`config.mk`:
```
export PLATFORM = asap7
export DESIGN_NAME = pri_enc_32to5
export DESIGN_NICKNAME = d
export VERILOG_FILES = /design/src/rtl/pri_enc_32to5.sv
export SDC_FILE = /design/constraint.sdc
export NUM_CORES = 1
export LEC_CHECK = 0
export ABC_AREA = 1
export BUFFER_PORTS_ARGS = -buffer_cell BUFx2_ASAP7_75t_R
export CORE_UTILIZATION = 40
export CORNER = TC
export CTS_BUF_LIST = BUFx8_ASAP7_75t_R
export CTS_CLUSTER_SIZE = 30
export DETAILED_ROUTE_END_ITERATION = 10
export GPL_TIMING_DRIVEN = 0
export PLACE_DENSITY_LB_ADDON = 0.25
export SYNTH_ARGS = -nofsm -noshare
export SYNTH_HDL_FRONTEND = slang
export SYNTH_SLANG_ARGS = --single-unit
```
`constraint.sdc`:
```
# times in ps, capacitances in fF
create_clock -name clk -period 955 [get_ports clk]
set_input_delay 47.75 -clock clk [delete_from_list [all_inputs] [get_ports clk]]
set_output_delay 47.75 -clock clk [all_outputs]
set_load 5 [all_outputs]
```
`src/rtl/pri_enc_32to5.sv`:
```
// Sequential 32-to-5 request encoder: sticky pending vector, one index offered
// per cycle on a valid/ready port, fixed (lowest first) or rotating priority.
module pri_enc_32to5 #(
    parameter int unsigned WIDTH       = 32,
    parameter int unsigned AW          = 5,
    parameter bit          ROUND_ROBIN = 1'b0
) (
    input  logic             clk,
    input  logic             rst_n,
    input  logic             clr,
    input  logic [WIDTH-1:0] req,
    output logic             out_valid,
    input  logic             out_ready,
    output logic [AW-1:0]    out_idx,
    output logic [WIDTH-1:0] pending,
    output logic             collide
);

    typedef enum logic {
        IDLE  = 1'b0,
        OFFER = 1'b1
    } state_e;

    state_e           state_q, state_d;
    logic [AW-1:0]    out_idx_q, out_idx_d;
    logic [AW-1:0]    ptr_q, ptr_d;
    logic [WIDTH-1:0] pending_q, pending_d;
    logic             collide_q, collide_d;

    logic             accept;
    logic [WIDTH-1:0] grant;
    logic [WIDTH-1:0] nxt;

    function automatic logic [AW-1:0] lowest_idx(input logic [WIDTH-1:0] v);
        logic [AW-1:0] idx;
        idx = '0;
        for (int i = WIDTH - 1; i >= 0; i--) begin
            if (v[i]) idx = AW'(i);
        end
        return idx;
    endfunction

    // Rotating mode: rotate so ptr lands at bit 0, pick lowest, then un-rotate.
    function automatic logic [AW-1:0] select_idx(input logic [WIDTH-1:0] v,
                                                 input logic [AW-1:0]    ptr);
        logic [WIDTH-1:0] rot;
        logic [AW-1:0]    sel;
        rot = WIDTH'({v, v} >> ptr);
        if (ROUND_ROBIN) sel = AW'(lowest_idx(rot) + ptr);
        else             sel = lowest_idx(v);
        return sel;
    endfunction

    always_comb begin
        state_d   = state_q;
        out_idx_d = out_idx_q;
        ptr_d     = ptr_q;

        accept    = (state_q == OFFER) && out_ready && !clr;
        grant     = accept ? (WIDTH'(1) << out_idx_q) : '0;
        nxt       = (pending_q & ~grant) | req;
        pending_d = nxt;
        collide_d = |(req & pending_q & ~grant);

        case (state_q)
            IDLE: begin
                if (|pending_q) begin
                    out_idx_d = select_idx(pending_q, ptr_q);
                    state_d   = OFFER;
                end
            end
            OFFER: begin
                if (accept) begin
                    ptr_d = AW'(out_idx_q + AW'(1));
                    if (|nxt) out_idx_d = select_idx(nxt, ptr_d);
                    else      state_d   = IDLE;
                end
            end
        endcase

        if (clr) begin
            pending_d = '0;
            collide_d = 1'b0;
            state_d   = IDLE;
            out_idx_d = out_idx_q;
        end
    end

    always_ff @(posedge clk or negedge rst_n) begin
        if (!rst_n) begin
            state_q   <= IDLE;
            out_idx_q <= '0;
            ptr_q     <= '0;
            pending_q <= '0;
            collide_q <= 1'b0;
        end else begin
            state_q   <= state_d;
            out_idx_q <= out_idx_d;
            ptr_q     <= ptr_d;
            pending_q <= pending_d;
            collide_q <= collide_d;
        end
    end

    assign out_valid = (state_q == OFFER);
    assign out_idx   = out_idx_q;
    assign pending   = pending_q;
    assign collide   = collide_q;

endmodule
```
==> run summary <==
Port-buffer cells: 73
Crit end category: flop
Number of design rule violations left after detail routing: 0
Final Hold Viols: 0
Number of H-tree levels: 2
Share of the cycle needed by the critical path after routing: 49.1%
Critical setup path kind: flop to flop
Total global-route track usage: 8.55%
Count of buffering cells on the critical path with inverters included: 2
Vias per cell: 6.37
Total standard cell area after synthesis: 49.2 sq um
Unrepaired setup endpoints after global routing: no
Sequential cell area fraction in the yosys report: 30.1%
Relative area change from synthesis to final layout: 21.5%
Hold bufs inserted after CTS: 0
Sequential share of power: 31.6%
Type of element launching the critical path: flop
Fin worst setup slack: 487 ps
Peak fanout along the critical path: 10
Run status: finished, final reports clean
Total length of routed wires: 1.19 mm
Placeable core area: 119 sq um
Cell type of the slowest stage on the worst timing path: DFFASRHQNx1_ASAP7_75t_R
Top-level I/O count: 75
Clock tree from TritonCTS: built
Mean area per synthesized cell: 0.112 sq um
Number of instances resized during post-cts repair: 0
Number of setup buffers added after CTS: 0
End of the worst hold path: pending[2]$_DFF_PN0_
Clock Pin Slew Worst Setup and Hold Paths: 16 ps
Total of endpoints with negative setup slack in the final report: 0
Actual transition at the worst max-transition pin: 180 ps
Family with the most delay on the worst path: compound AO/OA/AOI/OAI gates
Maximum frequency from static timing analysis: 2.13 GHz
Maximum number of pins on one net before global-route repair: 40
Number of detailed-route iterations in the first pass: 4
Antenna Nets Post-Route: 0
Terminus of the critical flop-to-flop path: out_idx[0]$_DFFE_PN0P_
Effective utilization at floorplan: 41.3%
Maximum Capacitance Violations: 0
Worst slew margin relative to its limit: 43.6%
Type of the worst min-delay path: input port to flop
Via count of the first global-routing pass: 3772
Total number of clock tree sinks: 39
Wire length of the first global-routing pass: 1.81 mm
Hpwl dp: 984 um
Post-place setup slack: 487 ps
Reg2reg setup slack: 487 ps
Internal cell power: 0.0856 mW
Worst path arrival time: 500 ps
Post-layout min period: 468 ps
Fin nets: 594
Layout Skew: 2.56 ps
Starting DRC count in detailed routing: 27
Logic depth of the worst register-to-register path: 21
Total overflow reported by the global router: 0
Worst hold-check slack: 11.5 ps
Slew Viols, Final: 0
Clock Latency Late Sink: 49 ps
Synth warn: 1
Hold path startpoint: clr
Cell variety after synth: 37
Cts bufs inserted: 5
CP Cell Sequence: INVx1 > BUFx3 > AND4x1 > AO21x1 > AND2x2 > OAI21x1 > AOI21x1 > OAI21x1 > AOI21x1 > OAI21x1 > AOI21x1 > OAI21x1 > AOI21x1 > OAI21x1 > AOI21x1 > OAI21x1 > AOI21x1 > OAI21x1 > AOI21x1 > OAI21x1 > AOI21x1
Stage delay of the slowest cell on the critical path: 84 ps
Combinational share of power: 38.2%
Maximum root-to-sink buffer count: 2
Total power density per cell area: 2330 nW/um^2
Reg2Reg Launch Point: out_idx[2]$_DFFE_PN0P_
Number of synthesized register bits: 39
Share of total power in the clock network: 30.1%
Share of cells above drive strength 1: 31.8%
Hold Path Depth: 2
Die boundary width: 13.1 um
FP Rows: 40
Fraction of power spent switching nets: 38.4%
Via count: 4072
Switching pwr: 0.0533 mW
Total Die Area: 171 sq um
Maximum vdd ir drop: 0.955 mV
Leak Pwr: 41.2 nW
Root Driver: BUFx8_ASAP7_75t_R
Die height: 13.1 um
Required time of the critical path: 987 ps
Total inserted antenna cells: 0
Cells after synthesis: 440
Last weighted congestion value of the routability-driven placer: 0.589
Final-layout setup total negative slack: 0 ps
Routed length per placed instance: 1.86 um
==> worst reg2reg max path: stages (launching register included) <==
cell and delay, ps:
DFFASRHQNx1_ASAP7_75t_R 84, INVx1_ASAP7_75t_R 24, BUFx3_ASAP7_75t_R 31, AND4x1_ASAP7_75t_R 42, AO21x1_ASAP7_75t_R 26, AND2x2_ASAP7_75t_R 28, OAI21x1_ASAP7_75t_R 15, AOI21x1_ASAP7_75t_R 15
OAI21x1_ASAP7_75t_R 13, AOI21x1_ASAP7_75t_R 16, OAI21x1_ASAP7_75t_R 13, AOI21x1_ASAP7_75t_R 14, OAI21x1_ASAP7_75t_R 12, AOI21x1_ASAP7_75t_R 14, OAI21x1_ASAP7_75t_R 12, AOI21x1_ASAP7_75t_R 14
OAI21x1_ASAP7_75t_R 12, AOI21x1_ASAP7_75t_R 14, OAI21x1_ASAP7_75t_R 13, AOI21x1_ASAP7_75t_R 15, OAI21x1_ASAP7_75t_R 12, AOI21x1_ASAP7_75t_R 12
==> Yosys cell counts, drive strengths merged <==
library cell	n	area (sq um)
AND2	60	5.54
AND3	23	2.01
AND4	7	0.714
AND5	4	0.467
AO21	41	3.60
AO22	1	0.131
AO32	2	0.233
AOI21	20	2.33
AOI211	1	0.175
AOI22	2	0.292
AOI221	1	0.204
BUF	9	0.991
DFFASRHQN	39	14.8
INV	100	4.42
NAND2	25	2.36
NAND3	2	0.321
NOR2	52	4.90
OA21	4	0.408
OA211	2	0.233
OA22	4	0.583
OAI21	21	2.45
OAI22	1	0.146
OR2	6	0.700
OR3	9	0.787
OR4	1	0.102
OR5	2	0.233
TIEHI	1	0.0437
==> routing by layer <==
metal  GRT usage, %  part of all wire, %  vias to the layer above  wire [um]
M7                0                    0                        -          0
M4             2.63                  8.9                       58        106
M5             2.64                  4.2                        0         50
M3             16.8                   48                      229        565
M6                0                    0                        0          0
M1                -                    -                     1591          -
M2             19.7                   39                     2194        464
==> layout make-up <==
class	instances	area, sq um
plain buffers	9	0.991
clock buffers	7	1.22
clock inverters	1	0.0437
fillers	696	59.2
inverters	100	4.42
multi-input cells	291	28.9
flip-flops and latches	39	14.8
well taps	80	2.33
tie cells	39	1.71
repair buffers	73	5.32
==> stage by stage <==
| stage | utilization, % | instances | area, sq um | total power [mW] |
|---|---|---|---|---|
| CTS | 50.2 | 639 | 59.7 | 0.140 |
| detailed placement | 49.2 | 631 | 58.5 | 0.0977 |
| floorplan | - | 478 | 50.8 | 0.0854 |
| global placement | 49.2 | 631 | 58.5 | 0.0974 |
| finish | 50.2 | 639 | 59.7 | 0.139 |
| global route | 50.2 | 639 | 59.7 | 0.144 |
==> logic make-up after synthesis <==
group / count (synthesis) / synth area share [%]
DFF: 39 / 30.1
and+or+nand+nor: 191 / 36.9
AOI/OAI and AO/OA: 100 / 21.9
other: 1 / 0.0890
buffers and inverters: 109 / 11.0
==> layout by cell type (no fill, tap or decap), types with 6 or more instances in the layout <==
master and n:
NOR2x1_ASAP7_75t_R 46, INVx1_ASAP7_75t_R 98, AOI21x1_ASAP7_75t_R 20, NAND2x1_ASAP7_75t_R 22, BUFx2_ASAP7_75t_R 77, AND4x1_ASAP7_75t_R 7, AND2x2_ASAP7_75t_R 55, TIEHIx1_ASAP7_75t_R 39
NOR2x2_ASAP7_75t_R 6, OR3x1_ASAP7_75t_R 9, OAI21x1_ASAP7_75t_R 21, BUFx8_ASAP7_75t_R 7, AND3x1_ASAP7_75t_R 23, AO21x1_ASAP7_75t_R 40, DFFASRHQNx1_ASAP7_75t_R 39
==> power by group through the flow <==
stage | Clock, mW | Combinational, mW | Sequential (mW)
floorplan | 0 | 0.0415 | 0.0438
global placement | 0 | 0.0528 | 0.0446
detailed placement | 0 | 0.0530 | 0.0447
CTS | 0.0425 | 0.0533 | 0.0439
global route | 0.0438 | 0.0557 | 0.0442
finish | 0.0419 | 0.0531 | 0.0440
==> how the worst max path moves through the flow <==
stage                     cells past startpoint                     end  slack, ps                   start
after floorplan                              16  out_idx[0]$_DFFE_PN0P_        520  out_idx[2]$_DFFE_PN0P_
after global placement                       21  out_idx[0]$_DFFE_PN0P_        493  out_idx[3]$_DFFE_PN0P_
after detailed placement                     21  out_idx[0]$_DFFE_PN0P_        487  out_idx[2]$_DFFE_PN0P_
after CTS                                    21  out_idx[0]$_DFFE_PN0P_        488  out_idx[2]$_DFFE_PN0P_
after global routing                         21  out_idx[0]$_DFFE_PN0P_        463  out_idx[3]$_DFFE_PN0P_
final                                        21  out_idx[0]$_DFFE_PN0P_        487  out_idx[2]$_DFFE_PN0P_
==> registers in the layout (all words and copies together) (netlist names) <==
signal and cells:
collide 1, out_idx 5, out_valid 1, pending 32
Note: power is estimated with default switching activity, not from simulation.
